**src/rtl/spi_slave_sync.sv**
```systemverilog
// SPI slave (mode 0, LSB first) oversampled in the clk domain through input synchronizers.
// All outputs are registered; one FSM tracks the frame and shifts bytes in/out.
module spi_slave_sync #(
  parameter int unsigned BYTE_WIDTH  = 8,
  parameter int unsigned SYNC_STAGES = 2
) (
  input  logic                  clk,
  input  logic                  _reset,
  input  logic                  spi_nss,
  input  logic                  spi_sck,
  input  logic                  spi_mosi,
  output logic                  spi_miso,
  output logic [BYTE_WIDTH-1:0] rx_data,
  output logic                  rx_valid,
  output logic                  rx_first,
  input  logic [BYTE_WIDTH-1:0] tx_data,
  output logic                  tx_load,
  output logic                  frame_active,
  output logic                  frame_end
);

  localparam int unsigned CntW = (BYTE_WIDTH > 1) ? $clog2(BYTE_WIDTH) : 1;

  typedef enum logic [0:0] {StIdle, StShift} state_e;

  state_e                  state_q;
  logic [SYNC_STAGES-1:0]  nss_sync_q, sck_sync_q, mosi_sync_q, flush_q;
  logic                    sck_prev_q, nss_high_q, first_q;
  logic [CntW-1:0]         bit_cnt_q;
  logic [BYTE_WIDTH-1:0]   rx_sr_q, tx_sr_q, rx_assembled;
  logic                    nss_s, sck_s, mosi_s;
  logic                    sck_rise, sck_fall, nss_fall, last_bit;

  assign nss_s  = nss_sync_q[SYNC_STAGES-1];
  assign sck_s  = sck_sync_q[SYNC_STAGES-1];
  assign mosi_s = mosi_sync_q[SYNC_STAGES-1];

  assign sck_rise = sck_s & ~sck_prev_q;
  assign sck_fall = ~sck_s & sck_prev_q;
  // nss_high_q only becomes set once the synchronizer holds real pin samples, so a
  // slave select that is already low when reset releases never looks like a falling edge.
  assign nss_fall = ~nss_s & nss_high_q;
  assign last_bit = (bit_cnt_q == CntW'(BYTE_WIDTH - 1));

  always_comb begin
    rx_assembled            = rx_sr_q;
    rx_assembled[bit_cnt_q] = mosi_s;
  end

  always_ff @(posedge clk or negedge _reset) begin
    if (!_reset) begin
      nss_sync_q  <= '1;
      sck_sync_q  <= '0;
      mosi_sync_q <= '0;
      flush_q     <= '0;
      sck_prev_q  <= 1'b0;
      nss_high_q  <= 1'b0;
    end else begin
      nss_sync_q  <= {nss_sync_q[SYNC_STAGES-2:0], spi_nss};
      sck_sync_q  <= {sck_sync_q[SYNC_STAGES-2:0], spi_sck};
      mosi_sync_q <= {mosi_sync_q[SYNC_STAGES-2:0], spi_mosi};
      flush_q     <= {flush_q[SYNC_STAGES-2:0], 1'b1};
      sck_prev_q  <= sck_s;
      nss_high_q  <= flush_q[SYNC_STAGES-1] & nss_s;
    end
  end

  always_ff @(posedge clk or negedge _reset) begin
    if (!_reset) begin
      state_q      <= StIdle;
      bit_cnt_q    <= '0;
      rx_sr_q      <= '0;
      tx_sr_q      <= '0;
      first_q      <= 1'b0;
      rx_data      <= '0;
      rx_valid     <= 1'b0;
      rx_first     <= 1'b0;
      tx_load      <= 1'b0;
      frame_active <= 1'b0;
      frame_end    <= 1'b0;
      spi_miso     <= 1'b0;
    end else begin
      rx_valid  <= 1'b0;
      rx_first  <= 1'b0;
      tx_load   <= 1'b0;
      frame_end <= 1'b0;
      unique case (state_q)
        StIdle: begin
          spi_miso     <= 1'b0;
          frame_active <= 1'b0;
          if (nss_fall) begin
            state_q      <= StShift;
            bit_cnt_q    <= '0;
            rx_sr_q      <= '0;
            tx_sr_q      <= tx_data;
            tx_load      <= 1'b1;
            spi_miso     <= tx_data[0];
            first_q      <= 1'b1;
            frame_active <= 1'b1;
          end
        end
        StShift: begin
          // Slave select release has priority over a coincident sck edge.
          if (nss_s) begin
            state_q      <= StIdle;
            bit_cnt_q    <= '0;
            frame_end    <= 1'b1;
            frame_active <= 1'b0;
            spi_miso     <= 1'b0;
          end else if (sck_rise) begin
            rx_sr_q <= rx_assembled;
            if (last_bit) begin
              rx_data   <= rx_assembled;
              rx_valid  <= 1'b1;
              rx_first  <= first_q;
              first_q   <= 1'b0;
              bit_cnt_q <= '0;
              tx_sr_q   <= tx_data;
              tx_load   <= 1'b1;
              spi_miso  <= tx_data[0];
            end else begin
              bit_cnt_q <= bit_cnt_q + 1'b1;
            end
          end else if (sck_fall) begin
            spi_miso <= tx_sr_q[bit_cnt_q];
          end
        end
        default: state_q <= StIdle;
      endcase
    end
  end

endmodule

```
**config.mk**
```make
export PLATFORM = asap7
export DESIGN_NAME = spi_slave_sync
export DESIGN_NICKNAME = d
export VERILOG_FILES = /design/src/rtl/spi_slave_sync.sv
export SDC_FILE = /design/constraint.sdc
export NUM_CORES = 1
export LEC_CHECK = 0
export BUFFER_PORTS_ARGS = -buffer_cell BUFx4_ASAP7_75t_R
export CELL_PAD_IN_SITES_DETAIL_PLACEMENT = 1
export CELL_PAD_IN_SITES_GLOBAL_PLACEMENT = 1
export CORE_MARGIN = 1.5
export CORE_UTILIZATION = 51
export CORNER = BC
export CTS_CLUSTER_SIZE = 40
export DETAILED_ROUTE_END_ITERATION = 10
export PLACE_DENSITY_LB_ADDON = 0.12
export SLEW_MARGIN = 20
export SYNTH_ARGS = -nofsm -noshare
export SYNTH_HDL_FRONTEND = slang
export SYNTH_SLANG_ARGS = --single-unit
```
**constraint.sdc**
```tcl
# times in ps, capacitances in fF
create_clock -name clk -period 570 [get_ports clk]
set_clock_uncertainty 20 [all_clocks]
set_input_delay 28.5 -clock clk [delete_from_list [all_inputs] [get_ports clk]]
set_output_delay 28.5 -clock clk [all_outputs]
set_load 2 [all_outputs]
```
==> results of run 1 <==
-- metrics by stage --
stage / cells / power [mW] / hold WS [ps] / setup slack [ps] / cell area, um^2
final: 344 / 0.196 / 6.23 / 315 / 37.6
after global routing: 344 / 0.203 / 4.79 / 307 / 37.6
after CTS: 343 / 0.196 / 0.784 / 317 / 37.5
after detailed placement: 309 / 0.148 / 11.4 / 322 / 35.1
after global placement: 309 / 0.147 / 11.0 / 325 / 35.1
after floorplan: 238 / 0.141 / -17.3 / 356 / 32.0
-- area by class of cell --
type	instances	area, um^2	share of cell area (%)
inverters	32	1.50	3.99
well taps	56	1.63	4.34
repair buffers	56	4.84	12.9
flip-flops and latches	44	16.7	44.4
clock buffers	5	0.365	0.969
tie cells	45	1.97	5.23
multi-input cells	106	10.6	28.2
-- flip-flops by register name, summed over array words and instances (netlist names), 2 cells and up --
name,count
bit_cnt_q,3
flush_q,2
rx_sr_q,7
mosi_sync_q,2
tx_sr_q,8
nss_sync_q,2
sck_sync_q,2
rx_data,8
-- per-layer routing --
layer	part of all wire, %	global-route usage (%)	up-vias	routed length (um)
M7	0	0	-	0
M6	0	0	0	0
M2	37	14.9	1137	222
M3	53	14.5	105	321
M1	-	-	773	-
M5	2.1	1.89	0	13
M4	8.4	2.22	18	51
-- synth_stat cells, types with 3 or more instances --
master,n
DFFASRHQNx1,44
INVx1,29
NOR2x1,17
NAND2x1,12
AO21x1,11
OA21x2,9
AO21x2,8
BUFx2,6
AND3x1,5
AND4x1,5
AOI21x1,5
OAI21x1,5
OR3x1,5
OAI22x1,4
OR2x2,4
AND2x2,3
AO32x1,3
OR4x1,3
-- cell families after synthesis --
group,after synthesis,synth area share [%]
AO/OA/AOI/OAI,47,16.8
buffers and inverters,43,9.16
flip-flops,44,55.4
other,1,0.145
AND/OR/NAND/NOR,59,18.5
-- critical path, stage by stage, from the launching register on --
cell	delay, ps
DFFASRHQNx1	92
NOR3x1	32
NAND2x2	23
INVx5	16
OR2x6	31
NOR2x1	11
AO21x2	14
-- report_power, final --
group | switching [mW] | internal (mW)
sequential | 0.0144 | 0.0886
combinational | 0.0227 | 0.0250
clock | 0.0336 | 0.0120
-- path summary, 6_finish.rpt --
| check | depth (start not counted) | start | slack [ps] | to |
|---|---|---|---|---|
| max reg2reg | 6 | bit_cnt_q[0]$_DFFE_PN0P_ | 315 | tx_sr_q[7]$_DFFE_PN0P_ |
| max | 6 | bit_cnt_q[0]$_DFFE_PN0P_ | 315 | tx_sr_q[7]$_DFFE_PN0P_ |
| min | 4 | spi_mosi | 6 | mosi_sync_q[0]$_DFF_PN0_ |
| min reg2reg | 1 | nss_sync_q[0]$_DFF_PN1_ | 13 | nss_sync_q[1]$_DFF_PN1_ |
| max in group asynchronous | 5 | _reset | 457 | tx_sr_q[3]$_DFFE_PN0P_ |
| min in group asynchronous | 5 | _reset | 11 | nss_sync_q[0]$_DFF_PN1_ |
==> qor.yml, run 1 <==
cts_tree: "done"
area_growth_pct: 25.0
crit_required_ps: 577
via_count: 2033
dr.pass1.iters: 3
yosysTopAreaCellShare_pct: 55.4
die_x_um: 10.7
avgSynthCellArea_um2: 0.155
cts_root_buffer: "BUFx2"
cts_resized: 0
routed_wirelength_um: 608
crit_fanout: 20
cts_buffer_depth: 2
overflow: 0
post_drt_wl_per_cell_um: 1.77
setup_violations: 0
slew_headroom_pct: 57.3
synth_seq_cells: 44
grt_pass1_vias: 2016
die_area_um2: 114
die_h_um: 10.7
cts_htree_levels: 2
synthTopCellsByArea: "DFFASRHQNx1 (55%), NOR2x1 (4.9%), INVx1 (4.2%), NAND2x1 (3.5%), AO21x1 (3.2%)"
cts_sinks: 44
drc_errors: 0
ios: 27
ys_seq_area_share_pct: 55.4
viasPerCell: 5.91
clkLatencyLatePin_ps: 40
rows: 28
start_util_pct: 51.9
mostFrequentLayoutCell: "TIEHIx1"
netlist_area_um2: 30.1
nNetsFinal: 303
grt_max_degree: 43
numCtsBuffers: 5
n_fill_cell: 458
place_congestion: 0.504
hold_viol_final: 0
outcome: "finished, final reports clean"
yosysWarnings: 1
synth_cell_type_count: 32
tightestPinTransition_ps: 137
post-route-min-period_ps: 255
layout_common_cells: "TIEHIx1 (45), DFFASRHQNx1 (44), BUFx2 (35)"
endpoint_kind: "flip-flop"
crit_type: "reg -> reg"
yosys.area.top_type: "DFFASRHQNx1"
drive_gt1_share_pct: 31.9
powerDensity_nw_per_um2: 5220
ant_nets: 0
core_um2: 58.0
clk_pin_slew_ps: 28
hold_path.class: "in -> reg"
hpwl_um: 401
num_antenna_cells: 0
io_buffer_count: 26
post-cts-setup-buffer-count: 0
synthArstFlopShare_pct: 100
fmax_mhz: 3920
ys.flop_type: "DFFASRHQNx1"
finalMaxSlewViolations: 0
grt_usage_pct: 6.90
maxCapViolCount: 0
final_util_pct: 64.9
ir_drop_mv: 1.27
setup_tns_ps: 0
grt_pass1_wl_um: 991
hold_buffers: 29
min_period_over_period_pct: 44.8
postSynthCellCount: 194
startpoint_type: "flip-flop"
leakage_nw: 16.9
rsz0062_at_grt: "false"
initialDrtViolationCount: 59
critPathArrivalTime_ps: 263
(Power assumes the default switching activity.)
==> run 2: changes to the inputs <==
- CORE_UTILIZATION: 51 -> 43
- clock period: 570 -> 230 ps (I/O delays scaled with it)
==> qor.yml, run 2 (synthesis gave the netlist of run 1 again) <==
min_period_over_period_pct: 98.2  # was 44.8%
hpwl_um: 385  # was 401 um
rr_endpoint: "tx_sr_q[6]$_DFFE_PN0P_"  # was tx_sr_q[7]$_DFFE_PN0P_
endpoint_kind: "flip-flop"  # unchanged
powerDensity_nw_per_um2: 13700  # was 5220 nW/um^2
crit_type: "reg -> reg"  # unchanged
layout_common_cells: "BUFx2 (47), TIEHIx1 (45), DFFASRHQNx1 (44)"  # was TIEHIx1 (45), DFFASRHQNx1 (44), BUFx2 (35)
post-place-ws_ps: 20.2  # was 322 ps
swShare_pct: 34.1  # was 36.0%
grt_max_degree: 45  # was 43
drive_gt1_share_pct: 36.8  # was 31.9%
leakage_nw: 18.5  # was 16.9 nW
post_drt_wl_per_cell_um: 1.52  # was 1.77 um
slew_headroom_pct: 54.8  # was 57.3%
numCtsBuffers: 5  # unchanged
die_h_um: 11.4  # was 10.7 um
place_congestion: 0.521  # was 0.504
timing.rr.start: "sck_sync_q[1]$_DFF_PN0_"  # was bit_cnt_q[0]$_DFFE_PN0P_
fmax_mhz: 4430  # was 3920 MHz
finalMaxSlewViolations: 0  # unchanged
fin_hold_ws_ps: 2.35  # was 6.23 ps
ir_drop_mv: 3.30  # was 1.27 mV
startpoint_type: "flip-flop"  # unchanged
hold_viol_final: 0  # unchanged
critPathArrivalTime_ps: 234  # was 263 ps
outcome: "finished, final reports clean"  # unchanged
die_area_um2: 129  # was 114 um^2
p_seq_share_pct: 44.2  # was 52.5%
reg_top3: "rx_data (8), tx_sr_q (8), rx_sr_q (7)"  # unchanged
crit_fanout: 17  # was 20
grt_usage_pct: 5.76  # was 6.90%
cts_tree: "done"  # unchanged
grt_pass1_vias: 1992  # was 2016
intPower_uw: 358  # was 126 uW
n_fill_cell: 504  # was 458
via_count: 2056  # was 2033
hold_path.class: "in -> async"  # was in -> reg
crit_required_ps: 238  # was 577 ps
rrSetupSlack_ps: 4  # was 315 ps
initialDrtViolationCount: 51  # was 59
r2r_cells: 7  # was 6
num_antenna_cells: 0  # unchanged
routed_wirelength_um: 561  # was 608 um
ios: 27  # unchanged
ant_nets: 0  # unchanged
p_switching_uw: 185  # was 70.7 uW
tightestPinTransition_ps: 145  # was 137 ps
die_x_um: 11.4  # was 10.7 um
cts_buffer_depth: 2  # unchanged
timing.final.ws_setup_ps: 4.09  # was 315 ps
nNetsFinal: 322  # was 303
mostFrequentLayoutCell: "BUFx2"  # was TIEHIx1
viasPerCell: 5.56  # was 5.91
cts_sinks: 44  # unchanged
io_buffer_count: 26  # unchanged
cts_htree_levels: 2  # unchanged
rows: 30  # was 28
final_util_pct: 58.7  # was 64.9%
cts_root_buffer: "BUFx2"  # unchanged
core_um2: 67.4  # was 58.0 um^2
grt_pass1_wl_um: 948  # was 991 um
p_clk_share_pct: 27.6  # was 23.2%
start_util_pct: 44.7  # was 51.9%
dr.pass1.iters: 3  # unchanged
area_growth_pct: 31.4  # was 25.0%
post-route-min-period_ps: 226  # was 255 ps
maxCapViolCount: 0  # unchanged
drc_errors: 0  # unchanged
comb_power_share_pct: 28.1  # was 24.3%
clk_pin_slew_ps: 28  # about the same
overflow: 0  # unchanged
rsz0062_at_grt: "false"  # unchanged
setup_violations: 0  # unchanged
clkLatencyLatePin_ps: 40  # about the same
setup_tns_ps: 0  # unchanged
==> run 2: metrics by stage <==
step / power [mW] / std cells / instance area, um^2
global route: 0.561 / 370 / 39.6
CTS: 0.543 / 367 / 39.3
global placement: 0.374 / 320 / 35.8
floorplan: 0.348 / 238 / 32.0
finish: 0.543 / 370 / 39.6
detailed placement: 0.375 / 320 / 35.8
==> run 2: what timing repair did <==
item / in CTS / in global routing
hold endpoints to repair: 56 / 1
hold buffers: 39 / 1
setup endpoints to repair: 0 / 6
gates resized for setup: 0 / 0
setup buffers: 0 / 2
==> run 2: layout make-up <==
class / instances / area, um^2 / share of cell area [%]
Inverter: 32 / 1.50 / 3.80
Sequential cell: 44 / 16.7 / 42.2
Multi-Input combinational cell: 106 / 10.6 / 26.8
Clock buffer: 8 / 0.685 / 1.73
Tie cell: 45 / 1.97 / 4.98
Timing Repair Buffer: 75 / 6.36 / 16.1
Tap cell: 60 / 1.75 / 4.42
==> run 2: worst max path at each step <==
stage                                   endpoint  slack [ps]               startpoint  depth (start not counted)
after global placement    tx_sr_q[7]$_DFFE_PN0P_          22  nss_sync_q[1]$_DFF_PN1_                          6
final                     tx_sr_q[6]$_DFFE_PN0P_           4  sck_sync_q[1]$_DFF_PN0_                          7
after detailed placement  tx_sr_q[3]$_DFFE_PN0P_          20  nss_sync_q[1]$_DFF_PN1_                          6
after CTS                 tx_sr_q[5]$_DFFE_PN0P_           5  nss_sync_q[1]$_DFF_PN1_                          7
after floorplan           tx_sr_q[0]$_DFFE_PN0P_          16        state_q$_DFF_PN0_                          8
after global routing      tx_sr_q[5]$_DFFE_PN0P_         0.9  sck_sync_q[1]$_DFF_PN0_                          8
==> run 2: power groups by stage <==
stage               Combinational, mW  Sequential (mW)  Clock (mW)
floorplan                       0.107            0.241           0
global placement                0.128            0.247           0
detailed placement              0.129            0.246           0
CTS                             0.151            0.240       0.151
global route                    0.161            0.242       0.158
finish                          0.153            0.240       0.150
==> run 2: metal layers <==
metal / routed length (um) / up-vias / part of all wire [%] / global-route usage [%]
M7: 0 / - / 0 / 0
M6: 0 / 0 / 0 / 0
M5: 12 / 0 / 2.1 / 1.41
M4: 32 / 18 / 5.7 / 2.00
M3: 284 / 65 / 51 / 12.1
M2: 231 / 1159 / 41 / 12.4
M1: - / 814 / - / -
==> run 2: critical path, cell delays in order (launching register included) <==
cell	delay, ps
DFFASRHQNx1	54
INVx3	13
AND4x2	33
NAND2x2	14
INVx5	17
OR2x6	27
AO21x2	19
BUFx2	12
==> run 3: changes to the inputs <==
- REMOVE_ABC_BUFFERS: unset -> 1
==> qor.yml, run 3 (synthesis gave the netlist of run 1 again) <==
outcome: "finished, final reports clean"  # unchanged
via_count: 2107  # was 2056
hold_path.class: "in -> reg"  # was in -> async
post_drt_wl_per_cell_um: 1.66  # was 1.52 um
min_period_over_period_pct: 97.6  # was 98.2%
routed_wirelength_um: 616  # was 561 um
ant_nets: 0  # unchanged
initialDrtViolationCount: 47  # was 51
n_fill_cell: 502  # was 504
rsz0062_at_grt: "false"  # unchanged
layout_common_cells: "BUFx2 (47), TIEHIx1 (45), DFFASRHQNx1 (44)"  # unchanged
place_congestion: 0.515  # was 0.521
cts_htree_levels: 2  # unchanged
area_growth_pct: 31.6  # was 31.4%
grt_pass1_vias: 2002  # was 1992
nNetsFinal: 322  # unchanged
place_inst: 320  # unchanged
critPathArrivalTime_ps: 236  # was 234 ps
clkLatencyLatePin_ps: 41  # was 40 ps
setup_violations: 0  # unchanged
io_buffer_count: 26  # unchanged
multi_input_area_um2: 10.7  # was 10.6 um^2
cts_tree: "done"  # unchanged
grt_usage_pct: 6.07  # was 5.76%
crit_required_ps: 241  # was 238 ps
drive_gt1_share_pct: 36.8  # unchanged
slew_headroom_pct: 56.1  # was 54.8%
grt_max_degree: 45  # unchanged
die_area_um2: 129  # unchanged
cts_resized: 0  # unchanged
reg_top3: "rx_data (8), tx_sr_q (8), rx_sr_q (7)"  # unchanged
overflow: 0  # unchanged
final_cells: 370  # unchanged
rows: 30  # unchanged
start_util_pct: 44.7  # unchanged
crit_fanout: 17  # unchanged
core_um2: 67.4  # unchanged
dr.pass1.iters: 4  # was 3
num_antenna_cells: 0  # unchanged
mostFrequentLayoutCell: "BUFx2"  # unchanged
hpwl_um: 383  # was 385 um
clk_pin_slew_ps: 30  # was 28 ps
ff_latch_area_um2: 16.7  # unchanged
wl_m3_um: 320  # was 284 um
powerDensity_nw_per_um2: 13900  # was 13700 nW/um^2
viasPerCell: 5.69  # was 5.56
post-cts-setup-buffer-count: 0  # unchanged
crit_type: "reg -> reg"  # unchanged
m4_wirelength_um: 46  # was 32 um
die_h_um: 11.4  # unchanged
post-route-min-period_ps: 224  # was 226 ps
maxCapViolCount: 0  # unchanged
wl_m2_um: 236  # was 231 um
fmax_mhz: 4460  # was 4430 MHz
cts_buffer_depth: 2  # unchanged
die_x_um: 11.4  # unchanged
cts_root_buffer: "BUFx2"  # unchanged
setup_tns_ps: 0  # unchanged
numCtsBuffers: 5  # unchanged
drc_errors: 0  # unchanged
ios: 27  # unchanged
startpoint_type: "flip-flop"  # unchanged
grt_pass1_wl_um: 976  # was 948 um
cts_sinks: 44  # unchanged
ir_drop_mv: 3.16  # was 3.30 mV
endpoint_kind: "flip-flop"  # unchanged
tightestPinTransition_ps: 140  # was 145 ps
hold_viol_final: 0  # unchanged
leakage_nw: 18.6  # was 18.5 nW
finalMaxSlewViolations: 0  # unchanged
## run 3: cell types whose count changed in the layout (fill, tap and decap cells not counted), sizes merged
cell and change:
BUF -2, INV +1, OR2 +1
## run 3: cell type report
cell class              count  share of cell area [%]
clock buffers               7                    1.69
clock inverters             1                   0.184
inverters                  32                    3.79
multi-input cells         107                    27.0
flip-flops and latches     44                    42.1
well taps                  60                    4.42
tie cells                  45                    4.97
repair buffers             74                    15.8
## run 3: final timing paths
check / startpoint / cells past startpoint / slack (ps) / to
min in group asynchronous: _reset / 3 / 4 / tx_sr_q[7]$_DFFE_PN0P_
max in group asynchronous: _reset / 3 / 132 / nss_sync_q[0]$_DFF_PN1_
min reg2reg: sck_sync_q[0]$_DFF_PN0_ / 1 / 11 / sck_sync_q[1]$_DFF_PN0_
max: sck_sync_q[1]$_DFF_PN0_ / 7 / 6 / tx_sr_q[5]$_DFFE_PN0P_
max reg2reg: sck_sync_q[1]$_DFF_PN0_ / 7 / 6 / tx_sr_q[5]$_DFFE_PN0P_
min: tx_data[0] / 4 / 3 / spi_miso$_DFFE_PN0P_
## run 3: through the flow
stage,cell area (um^2),util [%],power [mW],worst slack (ps),hold slack [ps]
after global placement,35.8,53.1,0.372,24.6,-2.23
after floorplan,30.8,-,0.339,-2.00,-34.3
after CTS,39.5,58.7,0.552,5.80,0.416
after global routing,39.6,58.8,0.570,0.653,0.325
final,39.6,58.8,0.552,5.62,3.04
after detailed placement,35.8,53.1,0.373,22.6,-2.19
## run 3: layer usage
| layer | up-vias | GRT usage, % | part of all wire, % |
|---|---|---|---|
| M1 | 815 | - | - |
| M2 | 1193 | 13.1 | 38 |
| M4 | 19 | 2.22 | 7.5 |
| M6 | 0 | 0 | 0 |
| M5 | 0 | 1.38 | 2.1 |
| M3 | 80 | 12.7 | 52 |
| M7 | - | 0 | 0 |
## run 3: timing repair
item	CTS	global route
hold endpoints to repair	56	0
setup endpoints to repair	0	2
hold buffers	41	0
## run 3: where the power goes
part	internal (mW)	total (mW)	leakage, nW	switching, mW
Clock	0.0670	0.160	0.538	0.0926
Combinational	0.0752	0.154	13.3	0.0784
Sequential	0.220	0.238	4.75	0.0187
Total	0.362	0.552	18.6	0.190
## run 3: critical path, cell delays in order, from the launching register on
cell and delay (ps):
DFFASRHQNx1 55, INVx3 13, AND4x2 32, NAND2x2 13, INVx5 17, OR2x2 29, AO21x2 20, BUFx2 13
